==> src/rtl/instruction_dec_pkg.sv <==
// rtl/instruction_dec_pkg.sv - field positions, widths and opcode constants for instruction_dec
package instruction_dec_pkg;

   localparam int INSTR_W   = 32;

   localparam int OPC_W     = 4;
   localparam int REG_W     = 5;
   localparam int IMM_W     = 16;
   localparam int FUNC_W    = 4;

   localparam int OPC_LSB   = 28;
   localparam int REG1_LSB  = 23;
   localparam int REG2_LSB  = 18;
   localparam int IMM_LSB   = 0;
   localparam int FUNC_LSB  = 0;

   localparam logic [OPC_W-1:0] OPCODE_MAX_DEFAULT = 4'd6;

   typedef enum logic [OPC_W-1:0] {
      OP_0 = 4'd0,
      OP_1 = 4'd1,
      OP_2 = 4'd2,
      OP_3 = 4'd3,
      OP_4 = 4'd4,
      OP_5 = 4'd5,
      OP_6 = 4'd6
   } opcode_e;

   // True when an opcode lies beyond the legal range.
   function automatic logic opcode_is_illegal(input logic [OPC_W-1:0] op,
                                              input logic [OPC_W-1:0] op_max);
      return op > op_max;
   endfunction

endpackage

==> src/rtl/instr_field_split.sv <==
// rtl/instr_field_split.sv - combinational slicing of an instruction word into its fields
module instr_field_split
   import instruction_dec_pkg::*;
(
   input  logic [INSTR_W-1:0] instr,
   output logic [OPC_W-1:0]   opcode,
   output logic [REG_W-1:0]   reg1,
   output logic [REG_W-1:0]   reg2,
   output logic [IMM_W-1:0]   imm,
   output logic [FUNC_W-1:0]  funcode
);

   // Bits 17:16 carry no field; gathered here so they are visibly accounted for.
   logic unused_bits;
   assign unused_bits = ^instr[REG2_LSB-1:IMM_LSB+IMM_W];

   // imm and funcode overlap on purpose; the consumer picks one by opcode class.
   assign opcode  = instr[OPC_LSB  +: OPC_W];
   assign reg1    = instr[REG1_LSB +: REG_W];
   assign reg2    = instr[REG2_LSB +: REG_W];
   assign imm     = instr[IMM_LSB  +: IMM_W];
   assign funcode = instr[FUNC_LSB +: FUNC_W];

endmodule

==> src/rtl/instruction_dec.sv <==
// rtl/instruction_dec.sv - registered instruction field decoder; INSTRUCTION_DEC_ILLEGAL_CHECK_EN adds the illegal flag
module instruction_dec
   import instruction_dec_pkg::*;
#(
   parameter logic [OPC_W-1:0] OPCODE_MAX = OPCODE_MAX_DEFAULT
)(
   input  logic               clk,
   input  logic               rst,
   input  logic               in_valid,
   input  logic [INSTR_W-1:0] instr,
   output logic               out_valid,
   output logic [OPC_W-1:0]   opcode,
   output logic [REG_W-1:0]   reg1,
   output logic [REG_W-1:0]   reg2,
   output logic [IMM_W-1:0]   imm,
   output logic [FUNC_W-1:0]  funcode
`ifdef INSTRUCTION_DEC_ILLEGAL_CHECK_EN
   ,
   output logic               illegal
`endif
);

   logic [OPC_W-1:0]  f_opcode;
   logic [REG_W-1:0]  f_reg1;
   logic [REG_W-1:0]  f_reg2;
   logic [IMM_W-1:0]  f_imm;
   logic [FUNC_W-1:0] f_funcode;

   instr_field_split u_split (
      .instr   (instr),
      .opcode  (f_opcode),
      .reg1    (f_reg1),
      .reg2    (f_reg2),
      .imm     (f_imm),
      .funcode (f_funcode)
   );

   // Valid tracks in_valid every cycle; fields load only on a capture so idle X never reaches them.
   always_ff @(posedge clk or posedge rst) begin
      if (rst) begin
         out_valid <= 1'b0;
         opcode    <= '0;
         reg1      <= '0;
         reg2      <= '0;
         imm       <= '0;
         funcode   <= '0;
      end else begin
         out_valid <= in_valid;
         if (in_valid) begin
            opcode  <= f_opcode;
            reg1    <= f_reg1;
            reg2    <= f_reg2;
            imm     <= f_imm;
            funcode <= f_funcode;
         end
      end
   end

`ifdef INSTRUCTION_DEC_ILLEGAL_CHECK_EN
   // Illegal flag is captured alongside the fields and held between captures.
   always_ff @(posedge clk or posedge rst) begin
      if (rst) begin
         illegal <= 1'b0;
      end else if (in_valid) begin
         illegal <= opcode_is_illegal(f_opcode, OPCODE_MAX);
      end
   end
`endif

endmodule

==> config.mk <==
export PLATFORM = asap7
export DESIGN_NAME = instruction_dec
export DESIGN_NICKNAME = d
export VERILOG_FILES = /design/src/rtl/instruction_dec_pkg.sv /design/src/rtl/instr_field_split.sv /design/src/rtl/instruction_dec.sv
export SDC_FILE = /design/constraint.sdc
export NUM_CORES = 1
export LEC_CHECK = 0
export CORE_ASPECT_RATIO = 0.8
export CORE_MARGIN = 1
export CORE_UTILIZATION = 60
export CORNER = WC
export DETAILED_ROUTE_END_ITERATION = 10
export DONT_BUFFER_PORTS = 1
export GPL_TIMING_DRIVEN = 1
export PLACE_DENSITY = 0.74
export SYNTH_ARGS = -nofsm -noshare
export SYNTH_HDL_FRONTEND = slang
export SYNTH_SLANG_ARGS = --single-unit
==> constraint.sdc <==
# times in ps, capacitances in fF
create_clock -name clk -period 325 [get_ports clk]
set_input_delay 65 -clock clk [delete_from_list [all_inputs] [get_ports clk]]
set_output_delay 65 -clock clk [all_outputs]
set_load 10 [all_outputs]
==> Yosys cells after proc, flatten, opt, wreduce, memory -nomap -nowiden <==
Cells that the tools add are included.
{ "word_totals": {"output_inout_bits": 35, "inputBits": 35, "reg_bits": 35} }

==> Logic depth before layout (Yosys ltp) <==
Gate-level depths: netlist (run 1).
{ "logic_depth": {"word_depth": 0, "ltp_mapped": 4, "mapped_depth_nobuf": 3} }

==> Cells and area by module <==
A second synthesis (run 1) with hierarchy kept.
{ "hier_totals": {"cells_unflattened": 216, "area_unflattened_um2": 26.711} }
{ "modules_own_cells": {"columns": ["mod", "seq_area_each_um2", "instances", "cells_per_inst", "area_per_inst_um2"], "rows": [
  ["instruction_dec", 13.268, 1, 182, 24.232],
  ["instr_field_split", 0.000, 1, 34, 2.479]
]} }

==> Worst setup path before layout (run 1) <==
OpenSTA, ideal clock, no wires.
{ "synth_timing": {"kind": "reg2out", "start": "reg imm[0]", "end": "out imm[0]", "setup_slack_ps": 6.5, "path_stages_with_launch": 3, "required_ps": 260.0, "n_path_buf": 1, "t_arrival_ps": 253.5, "cell_sequence": "DFFASRHQNx1 -> INVx1 -> BUFx2"} }
{ "synth_rtl": {"columns": ["element", "line", "text"], "rows": [
  ["from (decl)", "instruction_dec.sv:15", "output logic [IMM_W-1:0] imm,"],
  ["from (signal assigned)", "instruction_dec.sv:53", "imm <= f_imm;"]
]} }
No word-level cell between the ends.

==> reports/summary.txt, run 1 <==
Status: completed
Setup_tns: 0 ps
CP max stage delay: 92 ps
Yosys warns: 1
RSZ-0062 raised after global routing: no
Starting Density: 63.4%
Depth of the CTS H-tree: 2
Hold_ws: 3.48 ps
Total power: 0.203 mW
Worst skew pair latency: 71 ps
Layout area overhead: 23.1%
Yosys reg bits: 31
Worst-Margin Slew: 202 ps
Seq pwr share: 42.2%
Worst setup EP type: output port
Num CTS Buffers: 5
Slew margin rel.: 36.9%
Cell total after placement: 252
Deepest clock path buffer count: 2
CP Buf/Inv Count: 2
Tcrit/Tclk final: 96.6%
CP cell instances: INVx1, BUFx5
Fin. Hold Viols: 0
Via/cell ratio: 5.25
Area contributors post-synth: DFFASRHQNx1 54%, OA21x2 14%, INVx1 12%
Clock skew: 0 ps
Worst setup margin: 10.9 ps
Synth top area share: 54.0%
PortBufs: 0
Die Area: 64.5 µm²
CP Max Fanout: 2
FP Rows: 19
Core area: 34.4 µm²
Final nets: 269
Clk slew on worst S/H paths: 41 ps
Fin cells: 271
CP max-delay cell: DFFASRHQNx1
Sequential fraction of the synthesis area: 54.0%
Root Buffer: BUFx2
CTS tree: done
Cell count after synthesis: 165
GR Overflow Total: 0
Pre-CTS setup slack: 83.4 ps
Post-layout instance area: 26.8 µm²
Req. time, crit path: 260 ps
Pin count of the biggest net entering global routing: 55
Die W: 8.73 µm
Worst min path class: input port to flip-flop
I/O pin count: 70
WS Path Type: flip-flop to output port
Leading area contributor after synthesis: DFFASRHQNx1
Max-slew violations: 0
Clk pwr share: 19.8%
HPWL Detailed: 265 µm
Final setup violation count: 0
Switching power: 0.0826 mW
Routed Antenna Nets: 0
Library cells used by synthesis: 9
Post-place instance area: 24.9 µm²
Number of global-route vias before repair: 1,390
PD cells: 7590 mW/mm²
Gr usage total: 7.14%
Fmax achieved: 3180 MHz
Switching Share: 40.6%
Initial detailed-routing violation count: 40
P_leak: 220 nW
Share of cells above drive strength 1: 34.3%
Max-Cap Viols: 0
DRT Wirelength: 361 µm
Logic pwr share: 38.0%
Drt drc: 0
Die height: 7.39 µm
WP data arrival: 249 ps
Mapped Avg Cell Area: 0.132 µm²
Clock sink count: 31
Maximum vdd drop: 0.00260 V
Routed vias: 1,424
# diodes: 0
First-pass GRT wire length: 563 µm
Post-layout util: 78.0%
Top delay family on crit path: flip-flops
Element type at the critical path start: flip-flop
Synth Cell Area: 21.8 µm²
Drt pass-1 iters: 2
Internal Power: 0.121 mW
Fin crit period: 314 ps
GPL Wtd Cong: 0.554
Drt wl/cell: 1.33 µm
==> cell usage after synthesis <==
library cell	number
BUFx12f	3
BUFx2	4
BUFx5	3
BUFx6f	1
DFFASRHQNx1	31
INVx1	62
NAND2x1	30
OA21x2	30
TIEHIx1	1
==> worst paths after layout <==
path	startpoint	end	slack (ps)	cells past startpoint
worst max-delay path	imm[0]	funcode[0]	11	2
worst min register to register	reg2[2]	reg2[2]	104	2
max in group asynchronous	rst	reg1[3]	267	1
worst min-delay path	instr[2]	imm[2]	3	3
worst max register to register	imm[2]	imm[2]	145	2
min in group asynchronous	rst	imm[4]	5	1
==> flip-flops by register name, indices dropped and copies added (netlist names) <==
name       count
imm           16
opcode         4
reg1           5
reg2           5
out_valid      1
==> repair_timing <==
action / 4_1_cts / 5_1_grt
hold endpoints to repair: 28 / 11
setup buffers: 0 / 0
hold buffers: 2 / 11
setup endpoints to repair: 8 / 24
==> placed cells by master, fill, tap and decap left out <==
master / count
NAND2x1: 30
BUFx3: 16
INVx2: 1
OA21x2: 30
TIEHIx1: 31
BUFx6f: 3
DFFASRHQNx1: 31
BUFx2: 28
BUFx5: 1
BUFx8: 1
INVx1: 61
==> cell type report <==
class                           count  area (µm²)
Timing Repair Buffer               43        3.73
Multi-Input combinational cell     60        5.69
Sequential cell                    31        11.8
Inverter                           62        2.73
Fill cell                         187        7.55
Tap cell                           38        1.11
Tie cell                           31        1.36
Clock buffer                        6       0.437
==> logic make-up (layout without fill, tap and decap cells) <==
group | count (synthesis) | in the layout | share of synthesized area (%)
compound gates | 30 | 30 | 14.1
buf+inv | 73 | 111 | 19.7
flops | 31 | 31 | 54.0
other cells | 1 | 31 | 0.201
simple gates | 30 | 30 | 12.1
==> tightest hold or removal path, stage by stage <==
cell and delay [ps]:
INVx1 8, NAND2x1 10, OA21x2 23
==> power groups by stage <==
stage	Sequential, mW	Clock, mW	Combinational (mW)
3_5_place_dp	0.0880	0	0.0691
3_3_place_gp	0.0879	0	0.0684
4_1_cts	0.0859	0.0407	0.0733
5_1_grt	0.0861	0.0434	0.0799
2_1_floorplan	0.0877	0	0.0650
6_report	0.0858	0.0402	0.0773
==> routing by layer <==
metal | GRT usage (%) | routed length (µm)
M2 | 13.6 | 124
M6 | 0 | 0
M5 | 4.21 | 34
M7 | 0 | 0
M4 | 4.62 | 47
M3 | 13.3 | 156
(Power assumes the default switching activity.)
==> run 2: changes to the inputs <==
--- a/config.mk
+++ b/config.mk
@@ -7,12 +7,12 @@
 export LEC_CHECK = 0
 export CORE_ASPECT_RATIO = 0.8
 export CORE_MARGIN = 1
-export CORE_UTILIZATION = 60
+export CORE_UTILIZATION = 56
 export CORNER = WC
 export DETAILED_ROUTE_END_ITERATION = 10
 export DONT_BUFFER_PORTS = 1
 export GPL_TIMING_DRIVEN = 1
-export PLACE_DENSITY = 0.74
+export PLACE_DENSITY = 0.73
 export SYNTH_ARGS = -nofsm -noshare
 export SYNTH_HDL_FRONTEND = slang
 export SYNTH_SLANG_ARGS = --single-unit
==> constraint.sdc (replaced) <==
# times in ps, capacitances in fF
create_clock -name clk -period 260 [get_ports clk]
set_input_delay 52 -clock clk [delete_from_list [all_inputs] [get_ports clk]]
set_output_delay 52 -clock clk [all_outputs]
set_load 10 [all_outputs]
==> reports/summary.txt, run 2 (synthesis results as in run 1) <==
Most frequent cells in the layout: 81 x BUFx2, 34 x INVx1, 31 x DFFASRHQNx1, 31 x TIEHIx1
Critical path origin: imm[0]
Core area: 37.3 µm² (+8.7%)
Starting Density: 58.3% (-5.1 points)
DRT Wirelength: 521 µm (+44%)
Internal Power: 0.178 mW (+48%)
WS Path Type: flip-flop to output port
Reg-to-Reg Start: imm[0]
Die Area: 68.0 µm² (+5.3%)
Worst skew pair latency: 71 ps (about the same)
Worst setup EP type: output port
Top delay family on crit path: flip-flops
Clk pwr share: 17.0% (-2.8 points)
RSZ-0062 raised after global routing: yes
CP Max Fanout: 3 (+1)
GR Overflow Total: 0 (unchanged)
Die height: 7.58 µm (+2.6%)
Element type at the critical path start: flip-flop
Gr usage total: 8.79% (+1.7 points)
# diodes: 0 (unchanged)
PD cells: 8600 mW/mm² (+13%)
Fin. Hold Viols: 0 (unchanged)
CP max-delay cell: DFFASRHQNx1
Worst min path class: input port to flip-flop
Clock sink count: 31 (unchanged)
Via/cell ratio: 5.20 (-1.0%)
WP data arrival: 245 ps (-4 ps)
Drt pass-1 iters: 4 (+2)
Hold Startpoint: in_valid
Final setup violation count: 35 (+35)
Logic pwr share: 45.7% (+7.7 points)
Final nets: 334 (+24%)
Maximum vdd drop: 0.00367 V (+41%)
GPL Wtd Cong: 0.544 (-1.8%)
Deepest clock path buffer count: 2 (unchanged)
First-pass GRT wire length: 748 µm (+33%)
Depth of the CTS H-tree: 2 (unchanged)
Worst setup margin: -36.9 ps (-47.8 ps)
Num CTS Buffers: 5 (unchanged)
Max FFs per register: 16 (unchanged)
Worst-Margin Slew: 206 ps (+4.41 ps)
Pin count of the biggest net entering global routing: 62 (+13%)
Seq pwr share: 37.3% (-4.9 points)
Drt wl/cell: 1.54 µm (+16%)
Number of global-route vias before repair: 1,772 (+27%)
M3 global-route usage: 18.7% (+5.4 points)
Switching Share: 39.1% (-1.5 points)
Layout area overhead: 57.0%
Slew margin rel.: 35.6% (-1.4 points)
Most common cell after layout, fill and taps aside: BUFx2
Most flops, register: imm
Routed vias: 1,758 (+23%)
Status: complete, but fails checks
Root Buffer: BUFx2
FP Rows: 20 (+1)
Pre-CTS setup slack: 41.3 ps (-42.0 ps)
Share of cells above drive strength 1: 57.7% (+23 points)
Req. time, crit path: 208 ps (-52 ps)
PortBufs: 0 (unchanged)
GRT busiest layer: M3
CP cell instances: INVx2, BUFx6f
Hold_ws: 18.4 ps (+14.9 ps)
Routed Antenna Nets: 0 (unchanged)
CP max stage delay: 105 ps (+13 ps)
CP Buf/Inv Count: 2 (unchanged)
I/O pin count: 70 (unchanged)
Fin crit period: 297 ps
Grt M2 use: 15.5% (+1.9 points)
Clk slew on worst S/H paths: 40 ps (about the same)
M4 Resource Use GR: 4.69% (+0.071 points)
Switching power: 0.115 mW (+39%)
Die W: 8.97 µm (+2.7%)
Clock skew: 0 ps (unchanged)
Max-slew violations: 0 (unchanged)
HPWL Detailed: 265 µm (-0.19%)
Regs by FF count: imm: 16 flops, reg1: 5 flops, reg2: 5 flops
Tcrit/Tclk final: 114%
P_leak: 341 nW (+55%)
Drt drc: 0 (unchanged)
Fmax achieved: 3370 MHz
CTS tree: done
Initial detailed-routing violation count: 35 (-13%)
Max-Cap Viols: 0 (unchanged)
Failing checks: setup timing
## run 2: cell count changes in the layout (fill, tap and decap cells not counted)
cell,delta
BUFx12f,+3
BUFx2,+53
BUFx3,-16
BUFx5,-1
BUFx6f,+26
INVx1,-27
INVx2,+27
## run 2: repair_timing
action	CTS	global route
setup buffers	28	16
cloned	0	0
hold endpoints to repair	62	0
endpoints found under the setup margin	35	35
hold buffers	32	0
pin swaps	0	0
## run 2: layer usage
layer | wire length [µm] | up-vias
M6 | 0 | 0
M3 | 276 | 137
M4 | 63 | 50
M5 | 34 | 0
M1 | - | 685
M2 | 146 | 886
M7 | 0 | -
## run 2: final cells by class
type                            count  area, µm²
Sequential cell                    31       11.8
Timing Repair Buffer              108       10.7
Multi-Input combinational cell     60       5.69
Fill cell                         110       3.15
Inverter                           62       3.12
Tie cell                           31       1.36
Tap cell                           40       1.17
Clock buffer                        6      0.437
## run 2: per-stage QoR
step	setup TNS (ps)	cell area, µm²	cells	util (%)	power (mW)
after floorplan	0	23.2	195	-	0.192
after global placement	0	25.3	256	67.7	0.197
after CTS	-854	32.8	322	87.8	0.285
after detailed placement	0	25.3	256	67.7	0.198
after global routing	-1235	34.2	338	91.6	0.302
final	-855	34.2	338	91.6	0.294
## run 2: power groups by stage
stage	Sequential, mW	Clock (mW)	Combinational [mW]
after floorplan	0.110	0	0.0819
after global placement	0.110	0	0.0870
after detailed placement	0.110	0	0.0878
after CTS	0.108	0.0510	0.126
after global routing	0.110	0.0549	0.138
final	0.110	0.0500	0.134
## run 2: worst paths after layout
kind	endpoint	slack, ps	cells after the start
max	funcode[0]	-37	2
min	out_valid	18	1
max reg2reg	imm[0]	18	4
min reg2reg	imm[8]	135	3
max in group asynchronous	opcode[1]	181	2
min in group asynchronous	imm[1]	24	2
==> run 3: changes to the inputs <==
--- a/config.mk
+++ b/config.mk
@@ -13,6 +13,7 @@
 export DONT_BUFFER_PORTS = 1
 export GPL_TIMING_DRIVEN = 1
 export PLACE_DENSITY = 0.73
+export SETUP_SLACK_MARGIN = 15.0
 export SYNTH_ARGS = -nofsm -noshare
 export SYNTH_HDL_FRONTEND = slang
 export SYNTH_SLANG_ARGS = --single-unit
==> reports/summary.txt, run 3 (synthesis results as in run 1) <==
Drt pass-1 iters: 3 (-1)
Most frequent cells in the layout: 73 x BUFx2, 31 x INVx1, 31 x DFFASRHQNx1, 31 x TIEHIx1
Number of global-route vias before repair: 1,758 (-0.79%)
Tcrit/Tclk final: 115% (+0.77 points)
PD cells: 9240 mW/mm² (+7.5%)
First-pass GRT wire length: 787 µm (+5.2%)
Post-place instance area: 26.1 µm² (+3.4%)
Drt drc: 0 (unchanged)
Max-Cap Viols: 0 (unchanged)
Routed vias: 1,756 (-0.11%)
Die height: 7.58 µm (unchanged)
Gr usage total: 9.40% (+0.61 points)
Worst setup EP type: output port
Routed Antenna Nets: 0 (unchanged)
Post-layout util: 91.2% (-0.39 points)
Top delay family on crit path: flip-flops
DRT Wirelength: 530 µm (+1.7%)
DR WL M4: 70 µm (+11%)
Req. time, crit path: 208 ps (about the same)
CTS tree: done
Depth of the CTS H-tree: 2 (unchanged)
Fin. Hold Viols: 0 (unchanged)
Fin crit period: 299 ps (+1.99 ps)
Total power: 0.315 mW (+7.1%)
Fmax achieved: 3350 MHz (-0.67%)
# diodes: 0 (unchanged)
Worst-Margin Slew: 203 ps (-3.34 ps)
Most common cell after layout, fill and taps aside: BUFx2
Most flops, register: imm
I/O pin count: 70 (unchanged)
CP max-delay cell: DFFASRHQNx1
Num CTS Buffers: 5 (unchanged)
Deepest clock path buffer count: 2 (unchanged)
Worst setup margin: -38.9 ps (-1.99 ps)
Max-slew violations: 0 (unchanged)
P_leak: 342 nW (+0.35%)
Final setup violation count: 35 (unchanged)
CP max stage delay: 109 ps (+4 ps)
Final nets: 326 (-2.4%)
Clock skew: 0 ps (unchanged)
GR Overflow Total: 0 (unchanged)
M3 routed WL: 268 µm (-2.9%)
Die Area: 68.0 µm² (unchanged)
Regs by FF count: imm: 16 flops, reg1: 5 flops, reg2: 5 flops
PortBufs: 0 (unchanged)
WS Path Type: flip-flop to output port
HPWL Detailed: 270 µm (+1.9%)
Clk slew on worst S/H paths: 45 ps (+6 ps)
Die W: 8.97 µm (unchanged)
Maximum vdd drop: 0.00335 V (-8.7%)
Layout area overhead: 56.3%
Via/cell ratio: 5.29 (+1.7%)
Status: complete, but fails checks
Hold_ws: 16.1 ps (-2.25 ps)
CP cell instances: INVx3, BUFx12f
WL M2: 160 µm (+9.6%)
Slew margin rel.: 36.6% (+1.0 points)
CP Max Fanout: 2 (-1)
Failing checks: setup timing
Root Buffer: BUFx2
Clock sink count: 31 (unchanged)
RSZ-0062 raised after global routing: yes
Starting Density: 58.3% (unchanged)
FP Rows: 20 (unchanged)
Share of cells above drive strength 1: 57.9% (+0.16 points)
Max FFs per register: 16 (unchanged)
GPL Wtd Cong: 0.542 (-0.28%)
Post-layout instance area: 34.0 µm² (-0.43%)
Element type at the critical path start: flip-flop
Drt wl/cell: 1.60 µm (+3.6%)
Worst skew pair latency: 74 ps (+3 ps)
Initial detailed-routing violation count: 30 (-14%)
WP data arrival: 247 ps (+2 ps)
Core area: 37.3 µm² (unchanged)
CP Buf/Inv Count: 2 (unchanged)
Pin count of the biggest net entering global routing: 62 (unchanged)
Worst min path class: input port to flip-flop
==> run 3: changes by cell type in the layout (fill, tap and decap cells not counted) <==
cell | before | now
BUFx2 | 81 | 73
INVx1 | 34 | 31
INVx3 | 0 | 3
BUFx8 | 1 | 3
==> run 3: path summary, 6_finish.rpt <==
kind	slack, ps	cells after the start	endpoint	from
max	-39	2	funcode[1]	imm[1]
min	16	4	imm[9]	instr[9]
max reg2reg	24	4	imm[2]	imm[2]
min reg2reg	109	2	imm[13]	imm[13]
max in group asynchronous	185	2	opcode[2]	rst
min in group asynchronous	21	2	imm[9]	rst
==> run 3: metrics by stage <==
| stage | std cells | setup slack [ps] | setup TNS, ps |
|---|---|---|---|
| final | 332 | -38.9 | -965 |
| after global routing | 332 | -51.4 | -1347 |
| after CTS | 320 | -39.1 | -1012 |
| after detailed placement | 256 | 44.8 | 0 |
| after global placement | 256 | 45.4 | 0 |
| after floorplan | 195 | 6.80 | 0 |
==> run 3: final cells by class <==
cell class / count / area (µm²)
Sequential cell: 31 / 11.8
Timing Repair Buffer: 100 / 10.1
Multi-Input combinational cell: 60 / 5.69
Fill cell: 116 / 3.30
Inverter: 62 / 3.21
Tie cell: 31 / 1.36
Tap cell: 40 / 1.17
Clock buffer: 8 / 0.787
==> run 3: worst reg2reg max path, stage delays in order (launching register included) <==
cell	delay, ps
DFFASRHQNx1	107
INVx3	24
BUFx2	30
BUFx2	25
OA21x2	29
==> run 3: what timing repair did <==
| action | in CTS | in global routing |
|---|---|---|
| hold endpoints to repair | 62 | 0 |
| hold buffers | 32 | 0 |
| setup endpoints to repair | 35 | 35 |
| setup buffers | 24 | 12 |
==> run 3: per-layer routing <==
layer	up-vias	global-route usage (%)	share of wire, %
M1	671	-	-
M2	895	16.7	30
M3	146	20.2	51
M4	44	5.06	13
M5	0	4.15	5.7
M6	0	0	0
M7	-	0	0
==> run 3: where the power goes <==
group          leakage, nW  total, mW  internal, mW  switching (mW)
Sequential            81.3      0.110         0.104         0.00550
Combinational          249      0.132        0.0539          0.0776
Clock                 12.3     0.0729        0.0383          0.0346
